**src/rtl/lsu_pkg.sv**
```systemverilog
`default_nettype none
// ============================================================================
// Module   : lsu_pkg
// Purpose  : Shared encodings and lane helpers for the MEM-stage load/store unit.
// Revision : 1.0 - initial release
// ============================================================================
package lsu_pkg;

    localparam logic [6:0] c_opc_load  = 7'b0000011;
    localparam logic [6:0] c_opc_store = 7'b0100011;

    localparam logic [2:0] c_f3_b  = 3'b000;
    localparam logic [2:0] c_f3_h  = 3'b001;
    localparam logic [2:0] c_f3_w  = 3'b010;
    localparam logic [2:0] c_f3_d  = 3'b011;
    localparam logic [2:0] c_f3_bu = 3'b100;
    localparam logic [2:0] c_f3_hu = 3'b101;
    localparam logic [2:0] c_f3_wu = 3'b110;

    typedef enum logic [1:0] {
        IDLE = 2'd0,
        BUSY = 2'd1,
        DONE = 2'd2
    } lsu_state_e;

    // Address bits that must be zero for a naturally aligned access; 111 behaves as d.
    function automatic logic [2:0] align_mask(input logic [2:0] f3);
        case (f3[1:0])
            2'b00:   align_mask = 3'b000;
            2'b01:   align_mask = 3'b001;
            2'b10:   align_mask = 3'b011;
            default: align_mask = 3'b111;
        endcase
    endfunction

    function automatic logic [7:0] size_strb(input logic [2:0] f3);
        case (f3[1:0])
            2'b00:   size_strb = 8'h01;
            2'b01:   size_strb = 8'h03;
            2'b10:   size_strb = 8'h0F;
            default: size_strb = 8'hFF;
        endcase
    endfunction

endpackage
`default_nettype wire

```
**src/rtl/lsu_lane_align.sv**
```systemverilog
`default_nettype none
// ============================================================================
// Module   : lsu_lane_align
// Purpose  : Byte-lane steering: strobes and shifted store data, extended load data.
// Revision : 1.0 - initial release
// ============================================================================
module lsu_lane_align
    import lsu_pkg::*;
(
    input  logic [2:0]  func3,
    input  logic [2:0]  lane,
    input  logic [63:0] wdata,
    input  logic [63:0] rdata,
    output logic [7:0]  wstrb,
    output logic [63:0] wdata_sh,
    output logic [63:0] rdata_ext
);

    logic [63:0] w_rdata_sh;

    assign wstrb      = size_strb(func3) << lane;
    assign wdata_sh   = wdata << {lane, 3'b000};
    assign w_rdata_sh = rdata >> {lane, 3'b000};

    always_comb begin
        rdata_ext = w_rdata_sh;
        case (func3)
            c_f3_b:  rdata_ext = {{56{w_rdata_sh[7]}},  w_rdata_sh[7:0]};
            c_f3_h:  rdata_ext = {{48{w_rdata_sh[15]}}, w_rdata_sh[15:0]};
            c_f3_w:  rdata_ext = {{32{w_rdata_sh[31]}}, w_rdata_sh[31:0]};
            c_f3_bu: rdata_ext = {56'd0, w_rdata_sh[7:0]};
            c_f3_hu: rdata_ext = {48'd0, w_rdata_sh[15:0]};
            c_f3_wu: rdata_ext = {32'd0, w_rdata_sh[31:0]};
            default: rdata_ext = w_rdata_sh;
        endcase
    end

endmodule
`default_nettype wire

```
**src/rtl/load_store_unit.sv**
```systemverilog
`default_nettype none
// ============================================================================
// Module   : load_store_unit
// Purpose  : MEM-stage req/ack data-memory engine with pipeline stall and timeout.
//            LSU_MISALIGN_TRAP_EN: trap misaligned accesses instead of forcing alignment.
// Revision : 1.0 - initial release
// ============================================================================
module load_store_unit
    import lsu_pkg::*;
#(
    parameter int ADDR_W      = 32,
    parameter int XLEN        = 64,
    parameter int TIMEOUT_CYC = 256
) (
    input  logic              clk,
    input  logic              rst,
    input  logic              req_valid,
    input  logic              req_is_load,
    input  logic              req_is_store,
    input  logic [2:0]        req_func3,
    input  logic [63:0]       req_addr,
    input  logic [XLEN-1:0]   req_wdata,
    input  logic [4:0]        req_rd,
    output logic              mem_req,
    output logic              mem_we,
    output logic [ADDR_W-1:0] mem_addr,
    output logic [XLEN-1:0]   mem_wdata,
    output logic [7:0]        mem_wstrb,
    input  logic              mem_ack,
    input  logic [XLEN-1:0]   mem_rdata,
    output logic              stall,
    output logic              wb_valid,
    output logic [4:0]        wb_rd,
    output logic [XLEN-1:0]   wb_data,
`ifdef LSU_MISALIGN_TRAP_EN
    output logic              misalign,
`endif
    output logic              bus_err
);

    localparam int                 c_cnt_w    = $clog2(TIMEOUT_CYC + 1);
    localparam logic [c_cnt_w-1:0] c_cnt_last = c_cnt_w'(TIMEOUT_CYC - 1);

    lsu_state_e         r_state, w_state_nxt;
    logic               r_is_load, r_is_store;
    logic [2:0]         r_func3;
    logic [ADDR_W-1:0]  r_addr;
    logic [XLEN-1:0]    r_wdata;
    logic [4:0]         r_rd;
    logic [c_cnt_w-1:0] r_cnt;
    logic [XLEN-1:0]    r_wb_data;
    logic               r_bus_err;

    logic               w_accept, w_timeout;
    logic [2:0]         w_lowmask;
    logic [ADDR_W-1:0]  w_addr_in;
    logic [7:0]         w_strb;
    logic [XLEN-1:0]    w_wdata_sh, w_rdata_ext;

    assign w_lowmask = align_mask(req_func3);
    assign w_accept  = (r_state == IDLE) && req_valid && (req_is_load || req_is_store);
    assign w_timeout = (r_cnt == c_cnt_last);

`ifdef LSU_MISALIGN_TRAP_EN
    logic w_misal, r_misalign;
    assign w_misal   = |(req_addr[2:0] & w_lowmask);
    assign w_addr_in = req_addr[ADDR_W-1:0];
    assign misalign  = r_misalign;
`else
    // Size-alignment keeps every access inside one doubleword.
    assign w_addr_in = {req_addr[ADDR_W-1:3], req_addr[2:0] & ~w_lowmask};
`endif

    lsu_lane_align u_lane_align (
        .func3     (r_func3),
        .lane      (r_addr[2:0]),
        .wdata     (r_wdata),
        .rdata     (mem_rdata),
        .wstrb     (w_strb),
        .wdata_sh  (w_wdata_sh),
        .rdata_ext (w_rdata_ext)
    );

    assign mem_addr  = {r_addr[ADDR_W-1:3], 3'b000};
    assign mem_wdata = w_wdata_sh;
    assign wb_rd     = r_rd;
    assign wb_data   = r_wb_data;
    assign bus_err   = r_bus_err;

    always_comb begin
        w_state_nxt = r_state;
        mem_req     = 1'b0;
        mem_we      = 1'b0;
        mem_wstrb   = 8'h00;
        stall       = 1'b0;
        wb_valid    = 1'b0;
        case (r_state)
            IDLE: begin
                stall = w_accept && !rst;
                if (w_accept) begin
`ifdef LSU_MISALIGN_TRAP_EN
                    w_state_nxt = w_misal ? DONE : BUSY;
`else
                    w_state_nxt = BUSY;
`endif
                end
            end
            BUSY: begin
                mem_req   = 1'b1;
                mem_we    = r_is_store;
                mem_wstrb = w_strb;
                stall     = !rst;
                if (mem_ack || w_timeout) w_state_nxt = DONE;
            end
            DONE: begin
`ifdef LSU_MISALIGN_TRAP_EN
                wb_valid = r_is_load && !r_misalign;
`else
                wb_valid = r_is_load;
`endif
                w_state_nxt = IDLE;
            end
            default: w_state_nxt = IDLE;
        endcase
    end

    always_ff @(posedge clk) begin
        if (rst) begin
            r_state    <= IDLE;
            r_is_load  <= 1'b0;
            r_is_store <= 1'b0;
            r_func3    <= 3'b000;
            r_addr     <= '0;
            r_wdata    <= '0;
            r_rd       <= 5'd0;
            r_cnt      <= '0;
            r_wb_data  <= '0;
            r_bus_err  <= 1'b0;
`ifdef LSU_MISALIGN_TRAP_EN
            r_misalign <= 1'b0;
`endif
        end else begin
            r_state   <= w_state_nxt;
            r_bus_err <= 1'b0;
`ifdef LSU_MISALIGN_TRAP_EN
            r_misalign <= w_accept && w_misal;
`endif
            if (w_accept) begin
                r_is_load  <= req_is_load;
                r_is_store <= req_is_store && !req_is_load;
                r_func3    <= req_func3;
                r_addr     <= w_addr_in;
                r_wdata    <= req_wdata;
                r_rd       <= req_rd;
                r_cnt      <= '0;
            end
            // An ack in the final timeout cycle still completes normally.
            if (r_state == BUSY) begin
                if (mem_ack) begin
                    if (r_is_load) r_wb_data <= w_rdata_ext;
                end else if (w_timeout) begin
                    r_bus_err <= 1'b1;
                    r_wb_data <= '0;
                end else begin
                    r_cnt <= r_cnt + 1'b1;
                end
            end
        end
    end

endmodule
`default_nettype wire

```
**config.mk**
```make
export PLATFORM = ihp-sg13g2
export DESIGN_NAME = load_store_unit
export DESIGN_NICKNAME = d
export VERILOG_FILES = /design/src/rtl/lsu_pkg.sv /design/src/rtl/lsu_lane_align.sv /design/src/rtl/load_store_unit.sv
export SDC_FILE = /design/constraint.sdc
export NUM_CORES = 1
export LEC_CHECK = 0
export ABC_AREA = 1
export BUFFER_PORTS_ARGS = -buffer_cell sg13g2_buf_2
export CORE_MARGIN = 24
export CORE_UTILIZATION = 25
export CTS_CLUSTER_SIZE = 6
export DETAILED_ROUTE_END_ITERATION = 12
export GPL_TIMING_DRIVEN = 0
export HOLD_SLACK_MARGIN = 0.08
export PLACE_DENSITY = 0.53
export SYNTH_ARGS = -nofsm -noshare
export SYNTH_HDL_FRONTEND = slang
export SYNTH_SLANG_ARGS = --single-unit
```
**constraint.sdc**
```tcl
create_clock -name clk -period 1.8 [get_ports clk]
set_input_delay 0.36 -clock clk [delete_from_list [all_inputs] [get_ports clk]]
set_output_delay 0.36 -clock clk [all_outputs]
set_load 0.03 [all_outputs]
```
Word-level counts from Yosys, hierarchy flattened
Cells that the tools add are included.
{"block": "totals", "reg_bits": 182, "in_bits": 206, "word_cells": 67}
{"block": "op_classes", "n_addsub": 1, "eq_ne": 15, "shifts": 3, "mux": 19, "bitwise_logic": 3, "n_reduce_logical": 16}
{"cell": "$pmux 64 s6", "n": 1}
{"cell": "$mux 64", "n": 3}
{"cell": "$shl 64x6->64", "n": 1}
{"cell": "$shr 64x6->64", "n": 1}
{"cell": "$mux 9", "n": 4}
{"cell": "$pmux 8 s3", "n": 1}
{"cell": "$add 9x1->9 const B", "n": 1}
{"cell": "$eq 3x3->1 const B", "n": 3}
{"cell": "$eq 9x8->1 const B", "n": 1}
{"cell": "$pmux 3 s3", "n": 1}
{"cell": "$mux 8", "n": 1}
{"cell": "$shl 8x3->8", "n": 1}
{"cell": "$eq 2x1->1 const B", "n": 3}
{"cell": "$eq 2x2->1 const B", "n": 3}
{"cell": "$logic_not 2->1", "n": 3}
{"cell": "$logic_and 1x1->1", "n": 4}
{"cell": "$mux 1", "n": 4}
{"cell": "$mux 2", "n": 2}
{"cell": "$ne 2x2->1 const B", "n": 2}
{"cell": "$pmux 2 s2", "n": 1}
{"cell": "$and 3x3->3", "n": 1}
{"cell": "$eq 3x1->1 const B", "n": 1}
{"cell": "$eq 3x2->1 const B", "n": 1}
{"cell": "$logic_not 3->1", "n": 1}
{"cell": "other kinds (10)", "n": 12}

Longest topological paths before layout
Gate-level depths: netlist of the first run.
{"block": "logic_depth", "ltp_word": 7, "depth_mapped": 13, "depth_no_buf": 9}

By module
Synthesis of the first run repeated with hierarchy kept, for this count alone.
{"block": "unflattened", "hier_cells": 1676, "area_unflattened_um2": 22196.6}
{"mod": "load_store_unit", "n_inst": 1, "cells_each": 862, "area_per_inst_um2": 15122.9}
{"mod": "lsu_lane_align", "n_inst": 1, "cells_each": 814, "area_per_inst_um2": 7073.7}

Worst setup path after synthesis of the first run
No wires, ideal clock.
{"block": "synth_path", "path_kind": "register -> output", "startpoint": "register r_addr[0]", "endpoint": "output mem_wdata[62]", "t_arrival_ns": 1.250, "required_ns": 1.440, "slack_ns": 0.190, "path_stages_with_launch": 10, "n_path_buf": 5, "path_cell_list": "dfrbpq_1 buf_8 buf_2 buf_2 buf_2 buf_2 nand2_1 o21ai_1 o21ai_1 o21ai_1"}
{"block": "synth_via", "elab_chain_len": 1}
{"element": "from (decl)", "line": "load_store_unit.sv:47", "source": "logic [ADDR_W-1:0] r_addr;"}
{"element": "from (signal assigned)", "line": "load_store_unit.sv:152", "source": "r_addr <= w_addr_in;"}
{"element": "$shl 64x6->64", "line": "lsu_lane_align.sv:22", "source": "assign wdata_sh = wdata << {lane, 3'b000};"}
{"element": "to (decl)", "line": "load_store_unit.sv:27", "source": "output logic [XLEN-1:0] mem_wdata,"}
No other way between the ends.

Worst setup path in the final report of the first run
{"block": "layout_path", "startpoint": "register r_addr[1]", "endpoint": "output mem_wdata[53]"}
The elaborated chain is that of the path after synthesis.

==> results.rst, run 1 <==
.. list-table::
   :header-rows: 1

   * - Metric
     - Value
   * - Leading area contributor after synthesis
     - dfrbpq_1
   * - Count of state elements after synthesis
     - 182
   * - Worst setup slack after layout
     - -222 ps
   * - Min cycle time layout
     - 2020 ps
   * - Max-fanout violation count
     - 1
   * - Final worst-path cycle share
     - 112%
   * - Count of warnings emitted by yosys
     - 1
   * - Worst Setup Start Kind
     - flop
   * - Total congestion overflow after global routing
     - 0
   * - CP Data Arrival Time
     - 1660 ps
   * - Unrepaired setup endpoints after global routing
     - yes
   * - Worst EP required
     - 1440 ps
   * - Weighted congestion reported at the end of routability-driven placement
     - slightly below 0.6
   * - Number of vias after detailed routing
     - 14544
   * - Worst slack at placement
     - -1100 ps
   * - Well Taps
     - 0
   * - Antenna-violating nets left
     - 0
   * - Number of hold buffers added after cts
     - 0
   * - Via density per instance
     - between 5 and 6
   * - Maximum number of pins on one net before global-route repair
     - 17
   * - Per-cell routed wire length
     - 34.8 µm
   * - Number of maximum-capacitance violations
     - 0
   * - Path class of the lowest-slack min-delay path
     - in -> reg
   * - Reported leakage power
     - 3500 nW
   * - Die boundary height
     - 344 µm
   * - Top cell type's share of synthesized area
     - between 40% and 50%
   * - Skew final
     - 11.1 ps
   * - Horizontal die dimension
     - 344 µm
   * - Post-Synthesis Cell Area
     - 0.0219 mm²
   * - Number of antenna violations at the first check in global routing
     - 0
   * - Crit-path cells
     - buf_4 -> buf_8 -> buf_16 -> buf_16 -> buf_16 -> buf_8 -> buf_16 -> buf_8 -> buf_16 -> nand2_1 -> o21ai_1 -> o21ai_1 -> buf_2
   * - Clock Tree Buf Depth
     - 3
   * - Worst-path clk slew
     - ~20 ps
   * - Clock latency on the worst-skew pair
     - 310 ps
   * - Initial Util
     - approximately a quarter
   * - Area overhead of the layout relative to synthesis
     - 60.0%
   * - Hold slack
     - 223 ps
   * - Total CTS buffers
     - a little under 50
   * - Global-route wire length before repair
     - 118000 µm
   * - Critical Path Sink Type
     - primary output
   * - Result of the run
     - finished, violations left
   * - Max incr delay on CP
     - 200 ps
   * - Power density of the placed cells
     - 388 mW/mm²
   * - Gate count of the mapped netlist
     - between 1500 and 2000
   * - Number of endpoints failing setup at the final stage
     - 54
   * - Wire length reported by the detailed router
     - 87400 µm
   * - Layout cell share with drive strength beyond 1
     - between 30% and 40%
   * - Slowest stage cell on the critical path
     - dfrbpq_2
   * - Critical Path Fanout Max
     - 8
   * - Antenna diode count
     - 0
   * - Hold violation count in the final report
     - 0
   * - DRC violations left
     - 0
   * - Syn avg cell area
     - roughly 13 µm²
   * - Cell chosen for the clock root
     - buf_16
   * - Site row count
     - 77
   * - Combined global-route utilization of all metal layers
     - under 10%
   * - Vias in the first global route
     - 14384
   * - IO buf count
     - about 350
   * - Number of distinct library cell variants in the gate-level netlist after synthesis
     - 33
   * - Placed wire-length estimate after detailed placement
     - around 70000 µm
   * - Portion of the post-synthesis area used by sequential elements
     - 40.7%
   * - Category of the critical setup timing path
     - reg -> out
   * - Pins over their slew limit
     - 0
   * - Iteration count of the initial detailed-routing pass
     - 5
   * - Worst rel slew slack
     - 84.8%
   * - Number of clock sinks
     - 182
   * - Most common cell on crit path
     - buf_16
   * - Die area
     - 0.118 mm²
   * - Number of nets in the finished design
     - around 2700
   * - CORE AREA
     - 0.0862 mm²
   * - Ranking of synthesized cells by area
     - dfrbpq_1, nand2_1, o21ai_1
   * - Max Clk Rate
     - a little under 500 MHz
   * - Largest voltage drop on the vdd net
     - between 10 and 15 mV
   * - Transition at the pin with the smallest max-transition slack
     - 381 ps
   * - Number of H-tree branching levels
     - 5
   * - I/O Pins
     - roughly 380
   * - Violated checks
     - max-fanout violations, negative setup slack
   * - CTS tree
     - built
   * - Initial detailed-routing violation count
     - 1125
per-layer routing:
| metal | vias to the layer above | track usage [%] | wire, µm |
|---|---|---|---|
| Metal1 | 7087 | - | - |
| Metal2 | 6673 | 20.9 | 39500 |
| Metal3 | 761 | 15.8 | 41000 |
| Metal4 | 23 | 0.721 | 6720 |
| Metal5 | - | 0 | 263 |
worst max-delay path, delay by kind of cell (launching register included):
family / cells / cell delay [ps]
AO/OA/AOI/OAI: 2 / 250
flip-flops: 1 / 200
AND/OR/NAND/NOR: 1 / 40
buffers and inverters: 10 / 880
state kept, by name, summed over array words and instances (netlist names):
signal      cells
bus_err         1
r_addr         32
r_cnt           9
r_func3         3
r_is_load       1
r_is_store      1
r_state         2
r_wdata        64
wb_data        64
wb_rd           5
where the power goes:
part	switching, W	internal, W
Combinational	0.00130	0.000976
Sequential	0.0000678	0.00571
Clock	0.00160	0.00396
through the flow:
| stage | util [%] | cell area [µm²] | power (W) | TNS [ps] | instances |
|---|---|---|---|---|---|
| final | 40.7 | 35100 | 0.0136 | -5730 | 2509 |
| after CTS | 37.9 | 32700 | 0.0134 | -15970 | 2452 |
| after global routing | 40.7 | 35100 | 0.0140 | -11940 | 2509 |
| after floorplan | - | 23300 | 0.00679 | 0 | 1860 |
| after global placement | 30.6 | 26400 | 0.00748 | -9810 | 2208 |
| after detailed placement | 31.7 | 27300 | 0.00756 | -91290 | 2334 |
final timing paths:
path            startpoint            end  slack, ps  depth (start not counted)
min          req_wdata[60]    r_wdata[60]        220                          3
max reg2reg      r_addr[0]    wb_data[39]         30                         16
min reg2reg       r_cnt[8]       r_cnt[8]        290                          2
max              r_addr[1]  mem_wdata[53]       -220                         13
cell usage in the layout (no fill, tap or decap), types with 13 or more instances in the layout:
| cell type | Yosys | routed |
|---|---|---|
| nand2b_1 | 26 | 25 |
| a21o_1 | 13 | 13 |
| nor2_1 | 68 | 38 |
| buf_1 | 112 | 210 |
| inv_1 | 150 | 153 |
| buf_16 | 6 | 135 |
| o21ai_1 | 272 | 272 |
| nand2_2 | 62 | 94 |
| a21oi_1 | 74 | 55 |
| nand2_1 | 409 | 377 |
| tiehi | 1 | 182 |
| nor2_2 | 5 | 35 |
| nand4_1 | 32 | 32 |
| buf_2 | 38 | 366 |
| and3_1 | 16 | 15 |
| dfrbpq_1 | 182 | 179 |
| a22oi_1 | 26 | 26 |
| buf_8 | 6 | 72 |
| buf_4 | 5 | 23 |
| nand3_1 | 86 | 86 |
| a21oi_2 | 56 | 75 |
Yosys cell counts:
cell / number
nand2_2: 62
a21oi_1: 74
xnor2_1: 2
a21oi_2: 56
o21ai_1: 272
nand2_1: 409
dfrbpq_1: 182
buf_8: 6
buf_1: 112
nand3_1: 86
inv_1: 150
tielo: 1
and2_1: 1
buf_16: 6
nor3_2: 1
tiehi: 1
and3_1: 16
nand4_1: 32
inv_2: 1
nor2_2: 5
mux2_1: 7
nor2_1: 68
nor3_1: 10
a22oi_1: 26
xor2_1: 2
a21o_1: 13
buf_2: 38
buf_4: 5
nand2b_1: 26
nand3b_1: 1
or2_1: 1
nand2b_2: 1
nor2b_1: 4
layout make-up:
| cell class | count | area (µm²) |
|---|---|---|
| plain buffers | 159 | 3030 |
| clock buffers | 49 | 2220 |
| tie cells | 185 | 1340 |
| inverters | 151 | 865 |
| multi-input cells | 1175 | 10900 |
| repair buffers | 598 | 7750 |
| fillers | 5354 | 51100 |
| clock inverters | 10 | 54.4 |
| flip-flops and latches | 182 | 8920 |
cells by family after synthesis:
logic type             Yosys count  synth area share, %
AO/OA/AOI/OAI                  441                 20.1
XOR/XNOR                         4                0.265
buffers and inverters          318                 11.3
flip-flops                     182                 40.7
multiplexers                     7                0.579
other                            2               0.0662
AND/OR/NAND/NOR                723                 27.1
what timing repair did:
item                                    4_1_cts  5_1_grt
gates cloned                                  0        0
setup buffers                                63       68
endpoints found under the setup margin      158      185
gates resized for setup                     375      233
pin swaps                                    78       80
No activity file was read; power rests on OpenSTA's default activity.
==> run 2, diff against run 1 <==
CORE_ASPECT_RATIO = 2   (was not set)
==> run 2 against run 1 <==
  * The flow still finishes with violations (max-fanout violations, negative setup slack)
  * Worst hold slack lost 6.0 ps
  * Via count grew 4.4%
  * Setup slack gained 62 ps
  * Die area grew 1.5%
  * Sequential cell count is the same
  * Cell area grew 2.2%
  * Register-to-register slack lost 50 ps
  * Maximum frequency grew 3.1%
  * Critical path type unchanged
==> results.rst, run 2 (synthesized netlist as in run 1, its figures left out) <==
.. list-table::
   :header-rows: 1

   * - Metric
     - Value
   * - Worst setup slack after layout
     - -161 ps (was -222 ps)
   * - Die area
     - 0.120 mm² (was 0.118 mm²)
   * - IO buf count
     - 348 (unchanged)
   * - Count of placed standard cells in the final layout, fillers left out
     - 2548 (was 2509)
   * - Critical Path Sink Type
     - primary output (unchanged)
   * - Initial detailed-routing violation count
     - 1162 (was 1125)
   * - Wire length reported by the detailed router
     - 95400 µm (was 87400 µm)
   * - Clock latency on the worst-skew pair
     - 310 ps (about the same)
   * - Antenna-violating nets left
     - 0 (unchanged)
   * - Worst-path clk slew
     - 20 ps (about the same)
   * - Overall power after layout
     - 0.0139 W (was 0.0136 W)
   * - Number of clock sinks
     - 182 (unchanged)
   * - Weighted congestion reported at the end of routability-driven placement
     - 0.605 (was 0.597)
   * - CP Data Arrival Time
     - 1600 ps (was 1660 ps)
   * - Most common library cell in the layout ignoring fill and taps
     - nand2_1 (unchanged)
   * - DRC violations left
     - 0 (unchanged)
   * - Hold violation count in the final report
     - 0 (unchanged)
   * - Clock Tree Buf Depth
     - 3 (unchanged)
   * - Per-cell routed wire length
     - 37.4 µm (was 34.8 µm)
   * - Skew final
     - 11.9 ps (was 11.1 ps)
   * - Initial Util
     - 25.2% (was 25.4%)
   * - Critical Path Fanout Max
     - 6 (was 8)
   * - Setup slack, reg-to-reg
     - -20 ps (was 30 ps)
   * - Slowest stage cell on the critical path
     - dfrbpq_2 (unchanged)
   * - Number of vias after detailed routing
     - 15184 (was 14544)
   * - Crit-path cells
     - buf_16 -> buf_16 -> buf_16 -> buf_16 -> buf_16 -> o21ai_1 -> buf_1 -> nand2_2 -> o21ai_1 -> buf_2 (was buf_4 -> buf_8 -> buf_16 -> buf_16 -> buf_16 -> buf_8 -> buf_16 -> buf_8 -> buf_16 -> nand2_1 -> o21ai_1 -> o21ai_1 -> buf_2)
   * - Most common cell on crit path
     - buf_16 (unchanged)
   * - Min-delay src
     - req_addr[24] (was req_wdata[60])
   * - Leading cell types in the layout, fill and taps excluded
     - nand2_1, buf_2, o21ai_1, buf_1, tiehi (unchanged)
   * - Worst Setup Start Kind
     - flop (unchanged)
   * - Horizontal die dimension
     - 257 µm (was 344 µm)
   * - Min cycle time layout
     - 1960 ps (was 2020 ps)
   * - Total CTS buffers
     - 49 (unchanged)
   * - Number of H-tree branching levels
     - 5 (unchanged)
   * - Final worst-path cycle share
     - 109% (was 112%)
   * - Largest voltage drop on the vdd net
     - 11.2 mV (was 10.4 mV)
   * - Worst EP required
     - 1440 ps (about the same)
   * - Result of the run
     - finished, violations left (unchanged)
   * - Max incr delay on CP
     - 220 ps (was 200 ps)
   * - Site row count
     - 110 (was 77)
   * - Placed wire-length estimate after detailed placement
     - 77900 µm (was 71900 µm)
   * - Via density per instance
     - 5.96 (was 5.80)
   * - Number of maximum-capacitance violations
     - 0 (unchanged)
   * - Number of antenna violations at the first check in global routing
     - 0 (unchanged)
   * - Placed insts
     - 2336 (was 2334)
   * - Cell type group with the largest total delay on the critical path
     - buffers and inverters (unchanged)
   * - Worst rel slew slack
     - 85.3% (was 84.8%)
   * - Register-to-Register Path Depth
     - 12 (was 16)
   * - Category of the critical setup timing path
     - reg -> out (unchanged)
   * - Well Taps
     - 0 (unchanged)
   * - Layout cell share with drive strength beyond 1
     - 32.6% (about the same)
   * - Die boundary height
     - 467 µm (was 344 µm)
   * - Power density of the placed cells
     - 388 mW/mm² (about the same)
   * - Area overhead of the layout relative to synthesis
     - 63.5% (was 60.0%)
   * - Vias in the first global route
     - 14613 (was 14384)
   * - Number of endpoints failing setup at the final stage
     - 68 (was 54)
   * - Worst Hold Endpoint
     - r_addr[24] (was r_wdata[60])
   * - Count of cells along the worst hold path
     - 3 (unchanged)
   * - Unrepaired setup endpoints after global routing
     - yes (unchanged)
   * - Transition at the pin with the smallest max-transition slack
     - 368 ps (was 381 ps)
   * - Maximum number of pins on one net before global-route repair
     - 17 (unchanged)
   * - Pins over their slew limit
     - 0 (unchanged)
   * - Count of buffering cells on the critical path with inverters included
     - 7 (was 10)
   * - Reg-to-reg critical path endpoint
     - wb_data[3] (was wb_data[39])
   * - Worst reg2reg path startpoint
     - r_addr[0] (unchanged)
   * - Max-fanout violation count
     - 1 (unchanged)
   * - CORE AREA
     - 0.0870 mm² (was 0.0862 mm²)
   * - Iteration count of the initial detailed-routing pass
     - 5 (unchanged)
   * - I/O Pins
     - 384 (unchanged)
   * - CTS tree
     - built (unchanged)
   * - Number of hold buffers added after cts
     - 0 (unchanged)
   * - Max Clk Rate
     - 510 MHz (was 494 MHz)
   * - Reported leakage power
     - 3520 nW (was 3500 nW)
   * - Total congestion overflow after global routing
     - 0 (unchanged)
   * - Cell chosen for the clock root
     - buf_16 (unchanged)
   * - Combined global-route utilization of all metal layers
     - 10.0% (was 9.22%)
   * - Number of nets in the finished design
     - 2746 (was 2707)
   * - Path class of the lowest-slack min-delay path
     - in -> reg (unchanged)
   * - Violated checks
     - max-fanout violations, negative setup slack (unchanged)
   * - Antenna diode count
     - 0 (unchanged)
   * - Global-route wire length before repair
     - 127000 µm (was 118000 µm)
-- run 2: cell count changes in the layout (fill, tap and decap cells not counted), sizes merged --
| cell | delta |
|---|---|
| buf | +39 |
-- run 2: worst reg2reg max path: cells and delay by family (launching register included) --
kind	cells	stage delay, ps
buf+inv	5	600
simple gates	4	510
compound gates	3	350
flops	1	230
-- run 2: layout make-up --
cell class | count | area (µm²)
fill | 5419 | 51200
multi-input combinational | 1175 | 10900
sequential | 182 | 8920
timing repair buffer | 640 | 8640
buffer | 156 | 2960
clock buffer | 49 | 2220
tie | 185 | 1340
inverter | 151 | 851
clock inverter | 10 | 54.4
-- run 2: worst max path at each step --
stage,startpoint,endpoint,slack (ps),depth (start not counted)
CTS,r_addr[0],mem_wdata[59],-410,14
global placement,r_addr[0],mem_wdata[35],-340,10
finish,r_addr[0],mem_wdata[46],-160,10
global route,r_addr[1],mem_wdata[57],-280,14
detailed placement,r_addr[0],mem_wdata[60],-1270,14
floorplan,r_addr[0],mem_wdata[62],190,9
-- run 2: layer usage --
| layer | track usage, % | wire length, µm | vias to the layer above |
|---|---|---|---|
| Metal2 | 24.4 | 44100 | 6985 |
| Metal5 | 0 | 120 | - |
| Metal4 | 2.74 | 12900 | 33 |
| Metal1 | - | - | 7152 |
| Metal3 | 14.3 | 38200 | 1014 |
-- run 2: per-stage QoR --
stage / TNS (ps) / util (%) / area [µm²] / setup slack [ps] / hold WS, ps
after floorplan: 0 / - / 23300 / 190 / 259
after global placement: -15960 / 30.4 / 26400 / -337 / 273
after detailed placement: -109590 / 31.4 / 27300 / -1270 / 280
after CTS: -20030 / 38.6 / 33600 / -406 / 165
after global routing: -15450 / 41.2 / 35900 / -284 / 139
final: -6590 / 41.2 / 35900 / -161 / 217
-- run 2: power by group --
part / switching, W / internal, W
clock: 0.00168 / 0.00396
sequential: 0.0000702 / 0.00571
combinational: 0.00140 / 0.00111
-- run 2: timing repair --
action / 4_1_cts / 5_1_grt
endpoints found under the setup margin: 172 / 154
setup buffers: 79 / 93
hold endpoints to repair: 0 / 0
pin swaps: 95 / 91
resized for setup: 460 / 215
==> run 3, diff against run 2 <==
PLACE_DENSITY = 0.46   (was 0.53)
SLEW_MARGIN = 25   (was not set)
==> run 3 against run 2 <==
  * The flow still finishes with violations (max-fanout violations, negative setup slack)
  * Clock power hardly changed
  * First-iteration DRC count is 0.17% lower
  * Sequential share of layout area is 0.52 points higher
  * Sequential cell count stayed put
  * Total power is 0.30% lower
  * Cell area is 2.0% lower
==> results.rst, run 3 (synthesized netlist as in run 1, its figures left out) <==
.. list-table::
   :header-rows: 1

   * - Metric
     - Value
   * - Clock latency on the worst-skew pair
     - 300 ps (was 310 ps)
   * - Placed wire-length estimate after detailed placement
     - 80100 µm (was 77900 µm)
   * - Layout cell share with drive strength beyond 1
     - 34.2% (was 32.6%)
   * - Fraction of power consumed by combinational cells
     - 17.6% (was 18.0%)
   * - Total CTS buffers
     - 49 (unchanged)
   * - Area overhead of the layout relative to synthesis
     - 60.2% (was 63.5%)
   * - Path class of the lowest-slack min-delay path
     - in -> reg (unchanged)
   * - Max incr delay on CP
     - 210 ps (was 220 ps)
   * - I/O Pins
     - 384 (unchanged)
   * - Total Neg Setup Slack
     - -7210 ps (was -6590 ps)
   * - Reported leakage power
     - 3520 nW (about the same)
   * - Number of clock sinks
     - 182 (unchanged)
   * - Site row count
     - 110 (unchanged)
   * - Most common cell on crit path
     - buf_16 (unchanged)
   * - Max Clk Rate
     - 498 MHz (was 510 MHz)
   * - Category of the critical setup timing path
     - reg -> out (unchanged)
   * - Via density per instance
     - 5.84 (was 5.96)
   * - Die boundary height
     - 467 µm (unchanged)
   * - Number of antenna violations at the first check in global routing
     - 0 (unchanged)
   * - Well Taps
     - 0 (unchanged)
   * - Iteration count of the initial detailed-routing pass
     - 5 (unchanged)
   * - CORE AREA
     - 0.0870 mm² (unchanged)
   * - Worst-path clk slew
     - 30 ps (was 20 ps)
   * - Transition at the pin with the smallest max-transition slack
     - 385 ps (was 368 ps)
   * - CTS tree
     - built (unchanged)
   * - Placed standard-cell area
     - 0.0273 mm² (about the same)
   * - Largest voltage drop on the vdd net
     - 13.1 mV (was 11.2 mV)
   * - CP Data Arrival Time
     - 1650 ps (was 1600 ps)
   * - Number of H-tree branching levels
     - 5 (unchanged)
   * - Worst slack at placement
     - -1260 ps (was -1270 ps)
   * - Worst rel slew slack
     - 84.7% (was 85.3%)
   * - Per-cell routed wire length
     - 37.9 µm (was 37.4 µm)
   * - Critical Path Fanout Max
     - 8 (was 6)
   * - Worst EP required
     - 1440 ps (about the same)
   * - Final worst-path cycle share
     - 112% (was 109%)
   * - Hold violation count in the final report
     - 0 (unchanged)
   * - Layout Cell Area excl Fill
     - 0.0351 mm² (was 0.0359 mm²)
   * - Critical Path Sink Type
     - primary output (unchanged)
   * - Number of hold buffers added after cts
     - 0 (unchanged)
   * - Initial detailed-routing violation count
     - 1160 (was 1162)
   * - Crit-path cells
     - buf_16 -> buf_16 -> buf_16 -> buf_16 -> buf_16 -> o21ai_1 -> a22oi_1 -> buf_4 -> nand2b_1 -> o21ai_1 -> buf_4 (was buf_16 -> buf_16 -> buf_16 -> buf_16 -> buf_16 -> o21ai_1 -> buf_1 -> nand2_2 -> o21ai_1 -> buf_2)
   * - Worst setup slack after layout
     - -207 ps (was -161 ps)
   * - Number of vias after detailed routing
     - 14801 (was 15184)
   * - DRC violations left
     - 0 (unchanged)
   * - Skew final
     - 7.52 ps (was 11.9 ps)
   * - Number of nets in the finished design
     - 2731 (was 2746)
   * - Initial Util
     - 25.2% (unchanged)
   * - P_int
     - 0.0107 W (was 0.0108 W)
   * - Violated checks
     - max-fanout violations, negative setup slack (unchanged)
   * - Die area
     - 0.120 mm² (unchanged)
   * - Most common library cell in the layout ignoring fill and taps
     - buf_2 (was nand2_1)
   * - Worst Setup Start Kind
     - flop (unchanged)
   * - Proportion of power drawn by the clock network
     - 40.8% (was 40.5%)
   * - Antenna diode count
     - 0 (unchanged)
   * - Result of the run
     - finished, violations left (unchanged)
   * - Leading cell types in the layout, fill and taps excluded
     - buf_2, nand2_1, o21ai_1, buf_1, tiehi (was nand2_1, buf_2, o21ai_1, buf_1, tiehi)
   * - Number of endpoints failing setup at the final stage
     - 81 (was 68)
   * - Number of maximum-capacitance violations
     - 0 (unchanged)
   * - Min cycle time layout
     - 2010 ps (was 1960 ps)
   * - Power density of the placed cells
     - 395 mW/mm² (was 388 mW/mm²)
   * - Clock Tree Buf Depth
     - 3 (unchanged)
   * - IO buf count
     - 348 (unchanged)
   * - Vias in the first global route
     - 14552 (was 14613)
   * - Wire length reported by the detailed router
     - 95900 µm (was 95400 µm)
   * - Slowest stage cell on the critical path
     - dfrbpq_2 (unchanged)
   * - Cell chosen for the clock root
     - buf_16 (unchanged)
   * - Antenna-violating nets left
     - 0 (unchanged)
   * - Global-route wire length before repair
     - 128000 µm (was 127000 µm)
   * - Total congestion overflow after global routing
     - 0 (unchanged)
   * - Unrepaired setup endpoints after global routing
     - yes (unchanged)
   * - Max-fanout violation count
     - 1 (unchanged)
   * - Switching power as a share of total power
     - 22.8% (was 22.6%)
   * - Share of total power in sequential cells
     - 41.6% (was 41.5%)
   * - NetSw
     - 0.00316 W (was 0.00314 W)
   * - Weighted congestion reported at the end of routability-driven placement
     - 0.611 (was 0.605)
   * - Horizontal die dimension
     - 257 µm (unchanged)
   * - Maximum number of pins on one net before global-route repair
     - 17 (unchanged)
   * - Combined global-route utilization of all metal layers
     - 10.2% (was 10.0%)
   * - Pins over their slew limit
     - 0 (unchanged)
## run 3: cell count changes in the layout (fill, tap and decap cells not counted), sizes merged
cell	delta
buf	-15
## run 3: path summary, 6_finish.rpt
path / startpoint / to / slack (ps) / cells past startpoint
worst min register to register: r_cnt[8] / r_cnt[8] / 290 / 2
worst min-delay path: req_wdata[28] / r_wdata[28] / 220 / 3
worst max register to register: r_addr[0] / wb_data[39] / -160 / 22
worst max-delay path: r_addr[0] / mem_wdata[49] / -210 / 11
## run 3: cell type report
class                   instances  area [µm²]
clock buffers                  49        2220
tie cells                     185        1340
inverters                     151         846
plain buffers                 161        2880
clock inverters                10        54.4
fillers                      5590       51900
flip-flops and latches        182        8920
multi-input cells            1175       10900
repair buffers                620        7910
## run 3: worst max-delay path, delay by kind of cell (launching register included)
family                 cells  cell delay, ps
AO/OA/AOI/OAI              3             360
AND/OR/NAND/NOR            1             100
buffers and inverters      7             660
flip-flops                 1             210
## run 3: what timing repair did
action,4_1_cts,5_1_grt
setup endpoints to repair,185,162
gates cloned,0,0
setup buffers,84,74
gates resized for setup,457,213
endpoints found under the hold margin,0,0
pin swaps,85,118
## run 3: per-layer routing
layer / up-vias / global-route usage (%) / routed length [µm]
Metal1: 7138 / - / -
Metal2: 6812 / 23.9 / 44800
Metal3: 826 / 14.8 / 39000
Metal5: - / 0 / 116
Metal4: 25 / 3.42 / 12000
## run 3: power groups by stage
stage / clock network [W] / logic (W) / registers (W)
final: 0.00566 / 0.00244 / 0.00578
after global routing: 0.00593 / 0.00260 / 0.00579
after CTS: 0.00574 / 0.00216 / 0.00578
after detailed placement: 0 / 0.00182 / 0.00582
after global placement: 0 / 0.00174 / 0.00581
after floorplan: 0 / 0.000983 / 0.00581
## run 3: stage by stage
step | util [%] | total power, W | instances | hold slack (ps)
after global routing | 40.4 | 0.0143 | 2533 | 144
after floorplan | - | 0.00679 | 1860 | 259
after detailed placement | 31.4 | 0.00764 | 2335 | 283
after global placement | 30.4 | 0.00756 | 2208 | 278
final | 40.4 | 0.0139 | 2533 | 220
after CTS | 38.1 | 0.0137 | 2474 | 154
